--- config.mk ---
export PLATFORM = ihp-sg13g2
export DESIGN_NAME = pipelined_carry_adder_flat
export DESIGN_NICKNAME = d
export VERILOG_FILES = /design/src/rtl/pipelined_carry_adder_if.sv /design/src/rtl/pipelined_carry_adder.sv /design/src/flat_wrapper.sv
export SDC_FILE = /design/constraint.sdc
export NUM_CORES = 1
export LEC_CHECK = 0
export BUFFER_PORTS_ARGS = -buffer_cell sg13g2_buf_1
export CAP_MARGIN = 10
export CORE_ASPECT_RATIO = 0.5
export CORE_UTILIZATION = 38
export CTS_CLUSTER_DIAMETER = 80
export DETAILED_ROUTE_END_ITERATION = 10
export HOLD_SLACK_MARGIN = 0.08
export MAX_ROUTING_LAYER = Metal4
export PLACE_DENSITY = 0.64
export SYNTH_ARGS = -nofsm -noshare
export SYNTH_HDL_FRONTEND = slang
export SYNTH_SLANG_ARGS = --single-unit
export TNS_END_PERCENT = 20
--- constraint.sdc ---
create_clock -name clk -period 1.9 [get_ports clk]
set_input_delay 0.285 -clock clk [delete_from_list [all_inputs] [get_ports clk]]
set_output_delay 0.285 -clock clk [all_outputs]
set_load 0.03 [all_outputs]
--- src/rtl/pipelined_carry_adder_if.sv ---
`default_nettype none
// +------------------------------------------------------------------------+
// | pipelined_carry_adder_if : operand/result handshake bundle for the     |
// |                            pipelined carry adder                       |
// | Rev 1.0 : initial release                                              |
// +------------------------------------------------------------------------+
interface pipelined_carry_adder_if #(
   parameter int WIDTH = 32
);
   logic             in_valid;
   logic             in_ready;
   logic [WIDTH-1:0] a;
   logic [WIDTH-1:0] b;
   logic             carry_in;
   logic             sub;
   logic             out_valid;
   logic             out_ready;
   logic [WIDTH-1:0] sum;
   logic             carry_out;
   logic             overflow;
`ifdef PIPELINED_CARRY_ADDER_SATURATE_EN
   logic             sat;

   modport master (
      output in_valid, a, b, carry_in, sub, sat, out_ready,
      input  in_ready, out_valid, sum, carry_out, overflow
   );
   modport slave (
      input  in_valid, a, b, carry_in, sub, sat, out_ready,
      output in_ready, out_valid, sum, carry_out, overflow
   );
`else
   modport master (
      output in_valid, a, b, carry_in, sub, out_ready,
      input  in_ready, out_valid, sum, carry_out, overflow
   );
   modport slave (
      input  in_valid, a, b, carry_in, sub, out_ready,
      output in_ready, out_valid, sum, carry_out, overflow
   );
`endif
endinterface
`default_nettype wire

--- src/rtl/pipelined_carry_adder.sv ---
`default_nettype none
// +------------------------------------------------------------------------+
// | pipelined_carry_adder : WIDTH-bit add/subtract, carry rippling one     |
// |   SLICE per clock; optional clamp via PIPELINED_CARRY_ADDER_SATURATE_EN|
// | Rev 1.0 : initial release                                              |
// +------------------------------------------------------------------------+
module pipelined_carry_adder #(
   parameter int WIDTH = 32,
   parameter int SLICE = 8
) (
   input  wire                    clk,
   input  wire                    rst_n,
   pipelined_carry_adder_if.slave io_bus
);
   localparam int STAGES = WIDTH / SLICE;

   // r_d[k] holds sum slices 0..k in place and the still-unadded slices of a above them
   logic             r_vld [STAGES];
   logic             r_c   [STAGES];
   logic [WIDTH-1:0] r_d   [STAGES];
   logic [WIDTH-1:0] r_b   [STAGES];
   logic             r_ovf;

   logic             w_vin   [STAGES];
   logic             w_cin   [STAGES];
   logic [WIDTH-1:0] w_din   [STAGES];
   logic [WIDTH-1:0] w_bin   [STAGES];
   logic [WIDTH-1:0] w_dnext [STAGES];
   logic [SLICE:0]   w_full  [STAGES];
   logic             w_stall;
   logic             w_cmsb;
   logic             w_ovf;
   logic [WIDTH-1:0] w_res;

   function automatic logic [WIDTH-1:0] f_merge(input logic [WIDTH-1:0] d,
                                                input logic [SLICE-1:0] s,
                                                input int               lo);
      logic [WIDTH-1:0] m;
      m            = d;
      m[lo+:SLICE] = s;
      return m;
   endfunction

   assign w_stall         = io_bus.out_valid && !io_bus.out_ready;
   assign io_bus.in_ready = !w_stall;

`ifdef PIPELINED_CARRY_ADDER_SATURATE_EN
   localparam logic [WIDTH-1:0] c_SAT_MAX = {1'b0, {(WIDTH-1){1'b1}}};
   localparam logic [WIDTH-1:0] c_SAT_MIN = {1'b1, {(WIDTH-1){1'b0}}};
   logic r_sat    [STAGES];
   logic w_sat_in [STAGES];
`endif

   for (genvar k = 0; k < STAGES; k++) begin : g_stage
      if (k == 0) begin : g_head
         assign w_vin[k] = io_bus.in_valid;
         assign w_din[k] = io_bus.a;
         assign w_bin[k] = io_bus.sub ? ~io_bus.b : io_bus.b;
         assign w_cin[k] = io_bus.sub | io_bus.carry_in;
`ifdef PIPELINED_CARRY_ADDER_SATURATE_EN
         assign w_sat_in[k] = io_bus.sat;
`endif
      end else begin : g_body
         assign w_vin[k] = r_vld[k-1];
         assign w_din[k] = r_d[k-1];
         assign w_bin[k] = r_b[k-1];
         assign w_cin[k] = r_c[k-1];
`ifdef PIPELINED_CARRY_ADDER_SATURATE_EN
         assign w_sat_in[k] = r_sat[k-1];
`endif
      end

      assign w_full[k]  = {1'b0, w_din[k][k*SLICE +: SLICE]}
                        + {1'b0, w_bin[k][k*SLICE +: SLICE]}
                        + {{SLICE{1'b0}}, w_cin[k]};
      assign w_dnext[k] = f_merge(w_din[k], w_full[k][SLICE-1:0], k*SLICE);
   end

   // Carry into the MSB recovered from the MSB sum bit and its two operand bits
   assign w_cmsb = w_full[STAGES-1][SLICE-1] ^ w_din[STAGES-1][WIDTH-1]
                 ^ w_bin[STAGES-1][WIDTH-1];
   assign w_ovf  = w_cmsb ^ w_full[STAGES-1][SLICE];

`ifdef PIPELINED_CARRY_ADDER_SATURATE_EN
   // Overflowed result MSB set means the true result was positive
   assign w_res = (w_sat_in[STAGES-1] && w_ovf)
                ? (w_full[STAGES-1][SLICE-1] ? c_SAT_MAX : c_SAT_MIN)
                : w_dnext[STAGES-1];
`else
   assign w_res = w_dnext[STAGES-1];
`endif

   always_ff @(posedge clk or negedge rst_n) begin
      if (!rst_n) begin
         for (int k = 0; k < STAGES; k++) begin
            r_vld[k] <= 1'b0;
            r_c[k]   <= 1'b0;
            r_d[k]   <= '0;
            r_b[k]   <= '0;
`ifdef PIPELINED_CARRY_ADDER_SATURATE_EN
            r_sat[k] <= 1'b0;
`endif
         end
         r_ovf <= 1'b0;
      end else if (!w_stall) begin
         for (int k = 0; k < STAGES; k++) begin
            r_vld[k] <= w_vin[k];
            r_c[k]   <= w_full[k][SLICE];
            r_d[k]   <= (k == STAGES-1) ? w_res : w_dnext[k];
            r_b[k]   <= w_bin[k];
`ifdef PIPELINED_CARRY_ADDER_SATURATE_EN
            r_sat[k] <= w_sat_in[k];
`endif
         end
         r_ovf <= w_ovf;
      end
   end

   assign io_bus.out_valid = r_vld[STAGES-1];
   assign io_bus.sum       = r_d[STAGES-1];
   assign io_bus.carry_out = r_c[STAGES-1];
   assign io_bus.overflow  = r_ovf;

endmodule
`default_nettype wire
--- src/flat_wrapper.sv ---
// flat-port wrapper written by rule: the top's interface ports become plain ports
module pipelined_carry_adder_flat 
#(
   parameter int WIDTH = 32,
   parameter int SLICE = 8
)
  (clk, rst_n, io_bus_in_valid, io_bus_a, io_bus_b, io_bus_carry_in, io_bus_sub, io_bus_out_ready, io_bus_in_ready, io_bus_out_valid, io_bus_sum, io_bus_carry_out, io_bus_overflow);
  pipelined_carry_adder_if #(.WIDTH(WIDTH)) io_bus_i ();
  input  wire clk;
  input  wire rst_n;
  input wire logic [$bits(io_bus_i.in_valid)-1:0] io_bus_in_valid;
  input wire logic [$bits(io_bus_i.a)-1:0] io_bus_a;
  input wire logic [$bits(io_bus_i.b)-1:0] io_bus_b;
  input wire logic [$bits(io_bus_i.carry_in)-1:0] io_bus_carry_in;
  input wire logic [$bits(io_bus_i.sub)-1:0] io_bus_sub;
  input wire logic [$bits(io_bus_i.out_ready)-1:0] io_bus_out_ready;
  output wire logic [$bits(io_bus_i.in_ready)-1:0] io_bus_in_ready;
  output wire logic [$bits(io_bus_i.out_valid)-1:0] io_bus_out_valid;
  output wire logic [$bits(io_bus_i.sum)-1:0] io_bus_sum;
  output wire logic [$bits(io_bus_i.carry_out)-1:0] io_bus_carry_out;
  output wire logic [$bits(io_bus_i.overflow)-1:0] io_bus_overflow;
  assign io_bus_i.in_valid = io_bus_in_valid;
  assign io_bus_i.a = io_bus_a;
  assign io_bus_i.b = io_bus_b;
  assign io_bus_i.carry_in = io_bus_carry_in;
  assign io_bus_i.sub = io_bus_sub;
  assign io_bus_i.out_ready = io_bus_out_ready;
  assign io_bus_in_ready = io_bus_i.in_ready;
  assign io_bus_out_valid = io_bus_i.out_valid;
  assign io_bus_sum = io_bus_i.sum;
  assign io_bus_carry_out = io_bus_i.carry_out;
  assign io_bus_overflow = io_bus_i.overflow;
  pipelined_carry_adder #(.WIDTH(WIDTH), .SLICE(SLICE)) u_core (.clk(clk), .rst_n(rst_n), .io_bus(io_bus_i));
endmodule
==> results by group, run 1 <==
Placed design
  • Detailed placer's ending HPWL: 19.6 mm
  • Routability cong.: 0.583
  • Placed cell count: 921
  • IO Port Bufs: 105
  • Placed Area: 16,900 µm²

Floorplanning
  • # Taps: 0
  • Die extent in y: 181 µm
  • I/O Pins: 106
  • Core Box Area: 41,800 µm²
  • Initial core utilization: 0.386
  • Die area: 59,000 µm²
  • Cell row count: 38
  • Die Wd: 327 µm

STA
  • Post-route minimum period: 1.63 ns
  • Hold Fails Final Rpt: 0
  • Fmax: 0.613 GHz
  • Final Cycle Share: 0.859
  • Slew @ Worst Pin: 0.323 ns
  • Worst relative slew slack: 0.871
  • Final Slew Violations: 0
  • Unrepaired setup endpoints after global routing: false
  • Max-fanout violation count: 1
  • Setup tns final: 0 ns
  • Setup Viol. Count Final: 0
  • Setup Skew: 0.00300 ns

Synth
  • Post-synthesis cell count: 807
  • Main combinational cell family by area after synthesis: multiplexers
  • Post-synthesis xor/xnor area fraction: 0.0836
  • Yosys Warn Count: 1
  • Post-synth top area share: 0.561
  • Most frequent cell after synthesis: dfrbpq_1
  • Most area-consuming cells after synthesis: dfrbpq_1 (56%), mux2_1 (13%), xnor2_1 (6.7%), o21ai_1 (4.7%), nand2_1 (3.9%)
  • Post-synthesis simple-gate area fraction: 0.0880
  • Mux contribution to synthesized area: 0.130
  • Most area-hungry cell type in the Yosys netlist: dfrbpq_1
  • Syn Area/Cell: 20.0 µm²
  • Netlist Area Pre-Place: 16,100 µm²
  • Synth Register Bits: 185
  • Post-synth top cells: dfrbpq_1 (185), mux2_1 (115), nand2_1 (87)
  • Compound-Gate Fraction of Synth Area: 0.0847
  • Post-synth cell types: 34
  • Syn_nets: 877
  • Sequential area share after synthesis: 0.561
  • Main synth FF type: dfrbpq_1

Power and ir drop
  • Power, Total: 17.3 mW
  • Static Leak: 1570 nW
  • Share of total power in the clock network: 0.298
  • Internal power: 13.2 mW
  • Comb power frac: 0.218
  • VDD IR-drop max: 7330 µV
  • Switching Power: 4.07 mW
  • Sequential power share: 0.484
  • Power density cells: 903 nW/µm²
  • Switch share: 0.235

Detailed routing
  • Starting DRC count in detailed routing: 271
  • Routed vias: 5,781
  • 1st-pass router iterations: 4
  • Drt drc: 0
  • WL/cell: 26.1 µm
  • Drt total wl: 25.5 mm
  • Antenna-violating nets left: 0
  • Average via count per standard cell: 5.92

Setup path
  • Critical Path Source Type: flip-flop
  • CP required: 2.07 ns
  • Max FO, Critical Path: 5
  • Critical path type: flip-flop to flip-flop
  • Worst Path Arrival: 1.80 ns
  • Crit end category: flip-flop

Hold path
  • Tightest Hold Check Type: input pin to flip-flop

Global routing
  • Metal4 usage: 0
  • Metal2 Usage GRT: 0.158
  • Vias in the first global route: 6,228
  • First-pass GRT wire length: 41.2 mm
  • Tot GR Track Use: 0.0804
  • Grt peak-use layer: Metal2
  • Initial antenna violation count: 0
  • Congestion Overflow GR: 0
  • Largest net degree at the start of global routing: 17
  • GR Util Metal3: 0.0823

Clock network
  • Cts hold-fix bufs: 0
  • Clock sinks: 185
  • Root Driver: buf_16
  • Later-pin clock latency in the skew report: 0.29 ns
  • H-tree depth: 5
  • Clk buf depth: 3
  • Total CTS buffers: 49
  • Post_cts resized: 0
  • Post-CTS setup repair buffer count: 0
  • CTS tree: done
  • Clk pin slew, worst setup/hold paths: 0.02 ns

Layout
  • Non-Filler Instances: 977
  • Layout area overhead: 18.6%
  • Final instance area: 19,200 µm²
  • Net count, final: 1,042
  • ANT cells: 0
  • Final-layout fill cell count: 2,328
  • Share of layout cells above drive strength 1: 0.0757

Run status
  • Failing checks: fanout limit
  • Status: finished with violations

Run
  • Number of max-cap violations: 0
==> kinds of logic after synthesis <==
logic type	after synthesis
flops	185
buf+inv	100
simple gates	172
compound gates	141
mux	116
xor+xnor	93
==> final timing paths <==
kind | to | from | cells after the start | slack [ns]
worst max-delay path | u_core.io_bus.overflow | u_core.r_c[1] | 9 | 0.27
worst min-delay path | u_core.r_d[109] | io_bus_a[13] | 3 | 0.16
worst max register to register | u_core.io_bus.overflow | u_core.r_c[1] | 9 | 0.27
worst min register to register | u_core.r_b[86] | u_core.r_b[118] | 2 | 0.28
max in group asynchronous | u_core.r_d[90] | rst_n | 3 | 0.99
min in group asynchronous | u_core.r_d[51] | rst_n | 1 | 0.36
==> power groups by stage <==
stage          clock, mW  combinational, mW  sequential [mW]
2_1_floorplan          0               3.21             8.12
3_3_place_gp           0               3.72             8.37
3_5_place_dp           0               3.80             8.41
4_1_cts             5.21               3.83             8.39
5_1_grt             5.37               4.19             8.54
6_report            5.16               3.78             8.36
==> routing by layer <==
metal   vias to the layer above  routed length [µm]
Metal1                     3207                   -
Metal2                     2528               15600
Metal3                       46                9660
Metal4                        0                 240
Metal5                        -                   0
==> registers in the layout (all words and copies together) (netlist names) <==
signal	cells
u_core.io_bus.carry_out	1
u_core.io_bus.overflow	1
u_core.r_vld	3
u_core.r_d	96
u_core.r_b	48
u_core.r_c	3
u_core.io_bus.out_valid	1
u_core.io_bus.sum	32
==> placed cells by master, fill, tap and decap left out, types with 4 or more instances in the layout <==
cell type	count
a21o_1	5
a21oi_1	35
a221oi_1	8
a22oi_1	6
and2_1	7
buf_1	179
buf_16	49
buf_2	10
dfrbpq_1	185
inv_1	27
mux2_1	115
nand2_1	87
nand2b_1	7
nand3_1	12
nor2_1	29
nor2b_1	5
nor3_1	8
o21ai_1	84
or2_1	4
xnor2_1	74
xor2_1	19
==> layout make-up <==
class                           count  area, µm²  share of cell area
Multi-Input combinational cell    522       6250               0.326
Clock inverter                      7       38.1             0.00199
Inverter                           21        120             0.00625
Clock buffer                       49       2220               0.116
Timing Repair Buffer              193       1470              0.0765
Sequential cell                   185       9060               0.473
==> critical path, cell delays in order (launching register included) <==
cell and delay, ns:
dfrbpq_1 0.20, o21ai_1 0.16, a21o_1 0.21, a22oi_1 0.11, nor4_2 0.21, a221oi_1 0.21, a21oi_2 0.14, o21ai_1 0.08
o21ai_1 0.09, mux2_1 0.10
==> through the flow <==
stage | util | hold WS (ns) | setup WS [ns]
floorplan | - | 0.260 | 0.282
global placement | 0.404 | 0.272 | 0.125
detailed placement | 0.404 | 0.271 | 0.120
CTS | 0.458 | 0.133 | 0.275
global route | 0.458 | 0.140 | 0.113
finish | 0.458 | 0.162 | 0.268
Power figures use the tool's default switching activity.
==> run 2, diff against run 1 <==
--- a/config.mk
+++ b/config.mk
@@ -7,13 +7,15 @@
 export LEC_CHECK = 0
 export BUFFER_PORTS_ARGS = -buffer_cell sg13g2_buf_1
 export CAP_MARGIN = 10
+export CELL_PAD_IN_SITES_DETAIL_PLACEMENT = 0
+export CELL_PAD_IN_SITES_GLOBAL_PLACEMENT = 1
 export CORE_ASPECT_RATIO = 0.5
 export CORE_UTILIZATION = 38
 export CTS_CLUSTER_DIAMETER = 80
 export DETAILED_ROUTE_END_ITERATION = 10
 export HOLD_SLACK_MARGIN = 0.08
 export MAX_ROUTING_LAYER = Metal4
-export PLACE_DENSITY = 0.64
+export PLACE_DENSITY = 0.74
 export SYNTH_ARGS = -nofsm -noshare
 export SYNTH_HDL_FRONTEND = slang
 export SYNTH_SLANG_ARGS = --single-unit
==> run 2 against run 1 <==
The run still ends with fanout limit unresolved. Clock skew grew 0.0046 ns. Clock-buffer cell count stayed put. Combinational power about the same. First-iteration DRC count is 11% higher. Core utilization is essentially flat. Critical path type unchanged. Highest routed layer unchanged.
==> results by group, run 2 (same netlist as run 1, synthesis figures left out) <==
Run status
  • Status: finished with violations
  • Failing checks: fanout limit

Run
  • Number of max-cap violations: 0 (unchanged)

Setup path
  • Crit end category: flip-flop
  • Reg2reg end: u_core.io_bus.overflow
  • Critical path type: flip-flop to flip-flop
  • Crit-path cells: o21ai_1 > a21o_1 > a22oi_1 > nor4_2 > a221oi_1 > nor2_2 > o21ai_1 > o21ai_1 > mux2_1
  • FF-to-FF path depth: 9 (unchanged)
  • CP max stage delay: 0.23 ns (+0.02 ns)
  • Worst r2r src: u_core.r_d[56]
  • R2R setup slack: 0.18 ns (-0.08 ns)
  • Total buffers and inverters traversed by the critical path: 0 (unchanged)
  • Max FO, Critical Path: 5 (unchanged)
  • CP required: 2.07 ns (about the same)
  • CP max-delay cell: a221oi_1
  • Critical Path Source Type: flip-flop
  • Most frequent CP cell: o21ai_1
  • Worst Path Arrival: 1.88 ns (+0.08 ns)
  • Critical path's top delay family: compound AO/OA/AOI/OAI gates

Clock network
  • Total CTS buffers: 49 (unchanged)
  • Clock sinks: 185 (unchanged)
  • Clk pin slew, worst setup/hold paths: 0.02 ns (about the same)
  • CTS tree: done
  • Post_cts resized: 0 (unchanged)
  • Post-CTS setup repair buffer count: 0 (unchanged)
  • H-tree depth: 5 (unchanged)
  • Cts hold-fix bufs: 0 (unchanged)
  • Clk buf depth: 3 (unchanged)
  • Root Driver: buf_16
  • Later-pin clock latency in the skew report: 0.29 ns (about the same)

Detailed routing
  • Metal3 Routed Length: 10.3 mm (+6.8%)
  • WL Metal4: 183 µm (-24%)
  • WL/cell: 26.5 µm (+1.5%)
  • Average via count per standard cell: 6.03 (+1.9%)
  • Wire length on Metal2: 15.3 mm (-1.8%)
  • Antenna-violating nets left: 0 (unchanged)
  • 1st-pass router iterations: 4 (unchanged)
  • Drt total wl: 25.8 mm (+1.2%)
  • Starting DRC count in detailed routing: 300 (+11%)
  • Drt drc: 0 (unchanged)
  • Routed vias: 5,870 (+1.5%)

Global routing
  • Largest net degree at the start of global routing: 17 (unchanged)
  • Tot GR Track Use: 0.0808 (+0.000420)
  • Initial antenna violation count: 0 (unchanged)
  • Vias in the first global route: 6,395 (+2.7%)
  • Congestion Overflow GR: 0 (unchanged)
  • First-pass GRT wire length: 42.1 mm (+2.2%)

Layout
  • Net count, final: 1,039 (-0.29%)
  • Commonest non-fill, non-tap cell in the layout: dfrbpq_1
  • Layout area overhead: 18.5% (about the same)
  • ANT cells: 0 (unchanged)
  • Final-layout fill cell count: 2,350 (+0.95%)
  • Max reg flops: 96 (unchanged)
  • Top reg by flops: u_core.r_d
  • Commonest cells after routing, fill and taps aside: dfrbpq_1 (185), buf_1 (173), mux2_1 (115)
  • Share of layout cells above drive strength 1: 0.0791 (+0.00331)

STA
  • Post-route minimum period: 1.72 ns (+0.0838 ns)
  • Final Cycle Share: 0.903 (+0.0441)
  • Fmax: 0.583 GHz (-4.9%)
  • Unrepaired setup endpoints after global routing: false
  • Setup tns final: 0 ns (unchanged)
  • Max-fanout violation count: 1 (unchanged)
  • Hold Fails Final Rpt: 0 (unchanged)
  • Setup Viol. Count Final: 0 (unchanged)
  • Final Slew Violations: 0 (unchanged)
  • Slew @ Worst Pin: 0.363 ns (+0.0401 ns)
  • Final WS setup: 0.184 ns (-0.0838 ns)
  • Setup Skew: 0.00758 ns (+0.00458 ns)
  • Worst relative slew slack: 0.855 (-0.0160)

Hold path
  • Min-Delay Startpoint: io_bus_a[13]
  • Hold Path End: u_core.r_d[109]
  • Tightest Hold Check Type: input pin to flip-flop
  • Hold Crit Depth: 3 (unchanged)

Floorplanning
  • # Taps: 0 (unchanged)
  • Die extent in y: 181 µm (unchanged)
  • Die area: 59,000 µm² (unchanged)
  • Initial core utilization: 0.386 (unchanged)
  • Core Box Area: 41,800 µm² (unchanged)
  • I/O Pins: 106 (unchanged)
  • Cell row count: 38 (unchanged)
  • Die Wd: 327 µm (unchanged)

Placed design
  • IO Port Bufs: 105 (unchanged)
  • Detailed placer's ending HPWL: 19.6 mm (-0.25%)
  • Setup slack at placement: 0.103 ns (-0.0178 ns)
  • Routability cong.: 0.588 (+0.77%)

Power and ir drop
  • Comb power frac: 0.218 (about the same)
  • Sequential power share: 0.482 (-0.002)
  • Power density cells: 904 nW/µm² (+0.18%)
  • Switch share: 0.236 (+0.000259)
  • Static Leak: 1570 nW (-0.18%)
  • Switching Power: 4.08 mW (+0.20%)
  • Internal power: 13.2 mW (about the same)
  • VDD IR-drop max: 14,300 µV (+96%)
  • Share of total power in the clock network: 0.299 (about the same)
==> run 2: changes by cell type in the layout (fill, tap and decap cells not counted), sizes merged <==
cell  change
buf       -3
==> run 2: how the worst max path moves through the flow <==
stage / depth (start not counted) / start / endpoint
3_3_place_gp: 10 / io_bus_a[0] / u_core.r_d[103]
4_1_cts: 9 / u_core.r_d[56] / u_core.io_bus.overflow
3_5_place_dp: 10 / io_bus_a[0] / u_core.r_d[103]
6_report: 9 / u_core.r_d[56] / u_core.io_bus.overflow
5_1_grt: 9 / u_core.r_d[56] / u_core.io_bus.overflow
2_1_floorplan: 11 / io_bus_a[0] / u_core.r_d[103]
==> run 2: layer usage <==
metal   up-vias  GRT usage  share of wire
Metal5        -          -              0
Metal4        0          0         0.0071
Metal3       47     0.0855           0.40
Metal2     2634      0.156           0.59
Metal1     3189          -              -
==> run 2: cell type report <==
class	count	area, µm²	area share
repair buffers	190	1450	0.0757
clock inverters	7	38.1	0.00199
flip-flops and latches	185	9060	0.474
clock buffers	49	2220	0.116
multi-input cells	522	6250	0.326
inverters	21	120	0.00626
==> run 2: worst register-to-register path, delay by kind of cell (launching register included) <==
| kind | cells | stage delay [ns] |
|---|---|---|
| AOI/OAI and AO/OA | 6 | 0.94 |
| DFF | 1 | 0.20 |
| muxes | 1 | 0.11 |
| and+or+nand+nor | 2 | 0.35 |
==> run 2: power by group through the flow <==
stage          clock network, mW  registers, mW  logic (mW)
2_1_floorplan                  0           8.12        3.21
3_3_place_gp                   0           8.35        3.73
3_5_place_dp                   0           8.41        3.80
4_1_cts                     5.23           8.38        3.83
5_1_grt                     5.41           8.52        4.18
6_report                    5.18           8.35        3.78
==> run 2: stage by stage <==
stage / hold slack [ns] / instances / total power, mW / cell area [µm²] / util
after floorplan: 0.260 / 807 / 11.3 / 16100 / -
after global placement: 0.271 / 918 / 12.1 / 16900 / 0.404
after detailed placement: 0.275 / 918 / 12.2 / 16900 / 0.404
after CTS: 0.147 / 974 / 17.4 / 19100 / 0.458
after global routing: 0.121 / 974 / 18.1 / 19100 / 0.458
final: 0.161 / 974 / 17.3 / 19100 / 0.458
==> run 3, diff against run 2 <==
--- a/config.mk
+++ b/config.mk
@@ -12,6 +12,7 @@
 export CORE_ASPECT_RATIO = 0.5
 export CORE_UTILIZATION = 38
 export CTS_CLUSTER_DIAMETER = 80
+export CTS_CLUSTER_SIZE = 4
 export DETAILED_ROUTE_END_ITERATION = 10
 export HOLD_SLACK_MARGIN = 0.08
 export MAX_ROUTING_LAYER = Metal4
==> constraint.sdc (replaced) <==
create_clock -name clk -period 1.9 [get_ports clk]
set_input_delay 0.19 -clock clk [delete_from_list [all_inputs] [get_ports clk]]
set_output_delay 0.19 -clock clk [all_outputs]
set_load 0.03 [all_outputs]
==> run 3 against run 2 <==
The flow still finishes with violations (fanout limit). Largest cell class unchanged. Sequential power hardly changed. Cell area grew 0.80%. Hold slack worse by 0.060 ns. Sequential cell count did not move. Critical endpoint unchanged. Worst setup slack improved by 0.040 ns. Clock power barely moved. Highest routed layer unchanged. Maximum frequency up 2.4%. Clock skew decreased by 0.00089 ns. Sequential share of layout area shrank 0.37 points. Cell count up 1.0%. Critical path depth is the same.
==> results by group, run 3 (same netlist as run 1, synthesis figures left out) <==
Power and ir drop
  • Share of total power in the clock network: 0.299 (about the same)
  • Power density cells: 897 nW/µm² (-0.86%)
  • VDD IR-drop max: 10,500 µV (-27%)
  • Switch share: 0.236 (about the same)
  • Power, Total: 17.3 mW (about the same)
  • Static Leak: 1560 nW (-0.53%)
  • Switching Power: 4.08 mW (about the same)
  • Sequential power share: 0.483 (about the same)
  • Internal power: 13.2 mW (about the same)
  • Comb power frac: 0.218 (about the same)

Setup path
  • Worst Path Arrival: 1.85 ns (-0.03 ns)
  • Critical Path Source Type: flip-flop
  • CP max-delay cell: a221oi_1
  • Critical path type: flip-flop to flip-flop
  • Max FO, Critical Path: 5 (unchanged)
  • CP max stage delay: 0.34 ns (+0.11 ns)
  • CP required: 2.07 ns (about the same)
  • Crit end category: flip-flop
  • Most frequent CP cell: o21ai_1
  • Crit-path cells: o21ai_1 > a21o_1 > a22oi_1 > nor4_2 > a221oi_1 > a21oi_2 > or4_1 > o21ai_1 > mux2_1

Detailed routing
  • Routed vias: 5,857 (-0.22%)
  • 1st-pass router iterations: 4 (unchanged)
  • Starting DRC count in detailed routing: 232 (-23%)
  • WL/cell: 26.3 µm (-0.79%)
  • Antenna-violating nets left: 0 (unchanged)
  • Average via count per standard cell: 5.95 (-1.2%)
  • Drt drc: 0 (unchanged)
  • Drt total wl: 25.9 mm (+0.23%)

Layout
  • Commonest cells after routing, fill and taps aside: dfrbpq_1 (185), buf_1 (181), mux2_1 (115)
  • Reg area: 9060 µm² (unchanged)
  • ANT cells: 0 (unchanged)
  • Commonest non-fill, non-tap cell in the layout: dfrbpq_1
  • Area occupied by multi-input gates: 6250 µm² (unchanged)
  • Net count, final: 1,049 (+0.96%)
  • Share of layout cells above drive strength 1: 0.0661 (-0.0130)
  • Final instance area: 19,300 µm² (+0.80%)
  • Top reg by flops: u_core.r_d
  • Max reg flops: 96 (unchanged)
  • Layout area overhead: 19.5%
  • Final-layout fill cell count: 2,347 (-0.13%)

Hold path
  • Tightest Hold Check Type: input pin to flip-flop

Clock network
  • Clk buf depth: 3 (unchanged)
  • CTS tree: done
  • Total CTS buffers: 49 (unchanged)
  • Post-CTS setup repair buffer count: 0 (unchanged)
  • Clk pin slew, worst setup/hold paths: 0.02 ns (about the same)
  • H-tree depth: 5 (unchanged)
  • Root Driver: buf_16
  • Clock sinks: 185 (unchanged)
  • Later-pin clock latency in the skew report: 0.29 ns (about the same)

Floorplanning
  • Core Box Area: 41,800 µm² (unchanged)
  • Cell row count: 38 (unchanged)
  • # Taps: 0 (unchanged)
  • Die area: 59,000 µm² (unchanged)
  • Die Wd: 327 µm (unchanged)
  • I/O Pins: 106 (unchanged)
  • Die extent in y: 181 µm (unchanged)
  • Initial core utilization: 0.386 (unchanged)

STA
  • Slew @ Worst Pin: 0.366 ns (+0.00245 ns)
  • Max-fanout violation count: 1 (unchanged)
  • Fmax: 0.597 GHz (+2.4%)
  • Worst relative slew slack: 0.854 (-0.000979)
  • Setup Skew: 0.00668 ns (-0.000891 ns)
  • Hold Slack: 0.100 ns (-0.0604 ns)
  • Final WS setup: 0.224 ns (+0.0399 ns)
  • Final Cycle Share: 0.882 (-0.0210)
  • Setup Viol. Count Final: 0 (unchanged)
  • Setup tns final: 0 ns (unchanged)
  • Unrepaired setup endpoints after global routing: false
  • Final Slew Violations: 0 (unchanged)
  • Post-route minimum period: 1.68 ns (-0.0399 ns)
  • Hold Fails Final Rpt: 0 (unchanged)

Global routing
  • First-pass GRT wire length: 41.4 mm (-1.8%)
  • Congestion Overflow GR: 0 (unchanged)
  • Vias in the first global route: 6,337 (-0.91%)
  • Initial antenna violation count: 0 (unchanged)
  • Tot GR Track Use: 0.0801 (-0.000752)
  • Largest net degree at the start of global routing: 17 (unchanged)

Placed design
  • Setup slack at placement: 0.213 ns (+0.111 ns)
  • IO Port Bufs: 105 (unchanged)
  • Placed Area: 16,800 µm² (-0.45%)
  • Routability cong.: 0.588 (about the same)
  • Detailed placer's ending HPWL: 19.4 mm (-0.67%)

Run
  • Number of max-cap violations: 0 (unchanged)

Run status
  • Status: finished with violations
  • Failing checks: fanout limit
==> run 3: final timing paths <==
kind | startpoint | to | slack, ns | depth (start not counted)
max | u_core.r_d[56] | u_core.io_bus.overflow | 0.22 | 9
min | io_bus_a[26] | u_core.r_d[122] | 0.10 | 2
max reg2reg | u_core.r_d[56] | u_core.io_bus.overflow | 0.22 | 9
min reg2reg | u_core.r_b[116] | u_core.r_b[84] | 0.28 | 2
max in group asynchronous | rst_n | u_core.r_b[56] | 1.05 | 3
min in group asynchronous | rst_n | u_core.r_d[111] | 0.45 | 2
==> run 3: layout make-up <==
| class | count | share of cell area |
|---|---|---|
| sequential | 185 | 0.470 |
| multi-input combinational | 522 | 0.324 |
| clock buffer | 49 | 0.115 |
| timing repair buffer | 200 | 0.0831 |
| inverter | 21 | 0.00621 |
| clock inverter | 7 | 0.00198 |
==> run 3: power by group through the flow <==
stage	Combinational [mW]	Sequential [mW]	Clock (mW)
after floorplan	3.21	8.12	0
after global placement	3.71	8.35	0
after detailed placement	3.77	8.40	0
after CTS	3.83	8.37	5.21
after global routing	4.20	8.51	5.39
final	3.77	8.35	5.17
==> run 3: metal layers <==
layer   GRT usage  vias to the layer above  wire length [µm]
Metal3     0.0849                       42             10400
Metal5          -                        -                 0
Metal1          -                     3198                 -
Metal4   0.000290                        0               196
Metal2      0.154                     2617             15300
==> run 3: critical path, delay by kind of cell, from the launching register on <==
| family | cells | cell delay, ns |
|---|---|---|
| DFF | 1 | 0.22 |
| and+or+nand+nor | 2 | 0.26 |
| muxes | 1 | 0.10 |
| AOI/OAI and AO/OA | 6 | 0.98 |
==> run 3: repair_timing <==
action	4_1_cts	5_1_grt
endpoints found under the hold margin	12	2
hold buffers	12	2
resized for setup	0	0
==> run 3: metrics by stage <==
| step | utilization | std cells |
|---|---|---|
| floorplan | - | 807 |
| finish | 0.462 | 984 |
| global placement | 0.402 | 914 |
| detailed placement | 0.402 | 914 |
| global route | 0.462 | 984 |
| CTS | 0.461 | 982 |
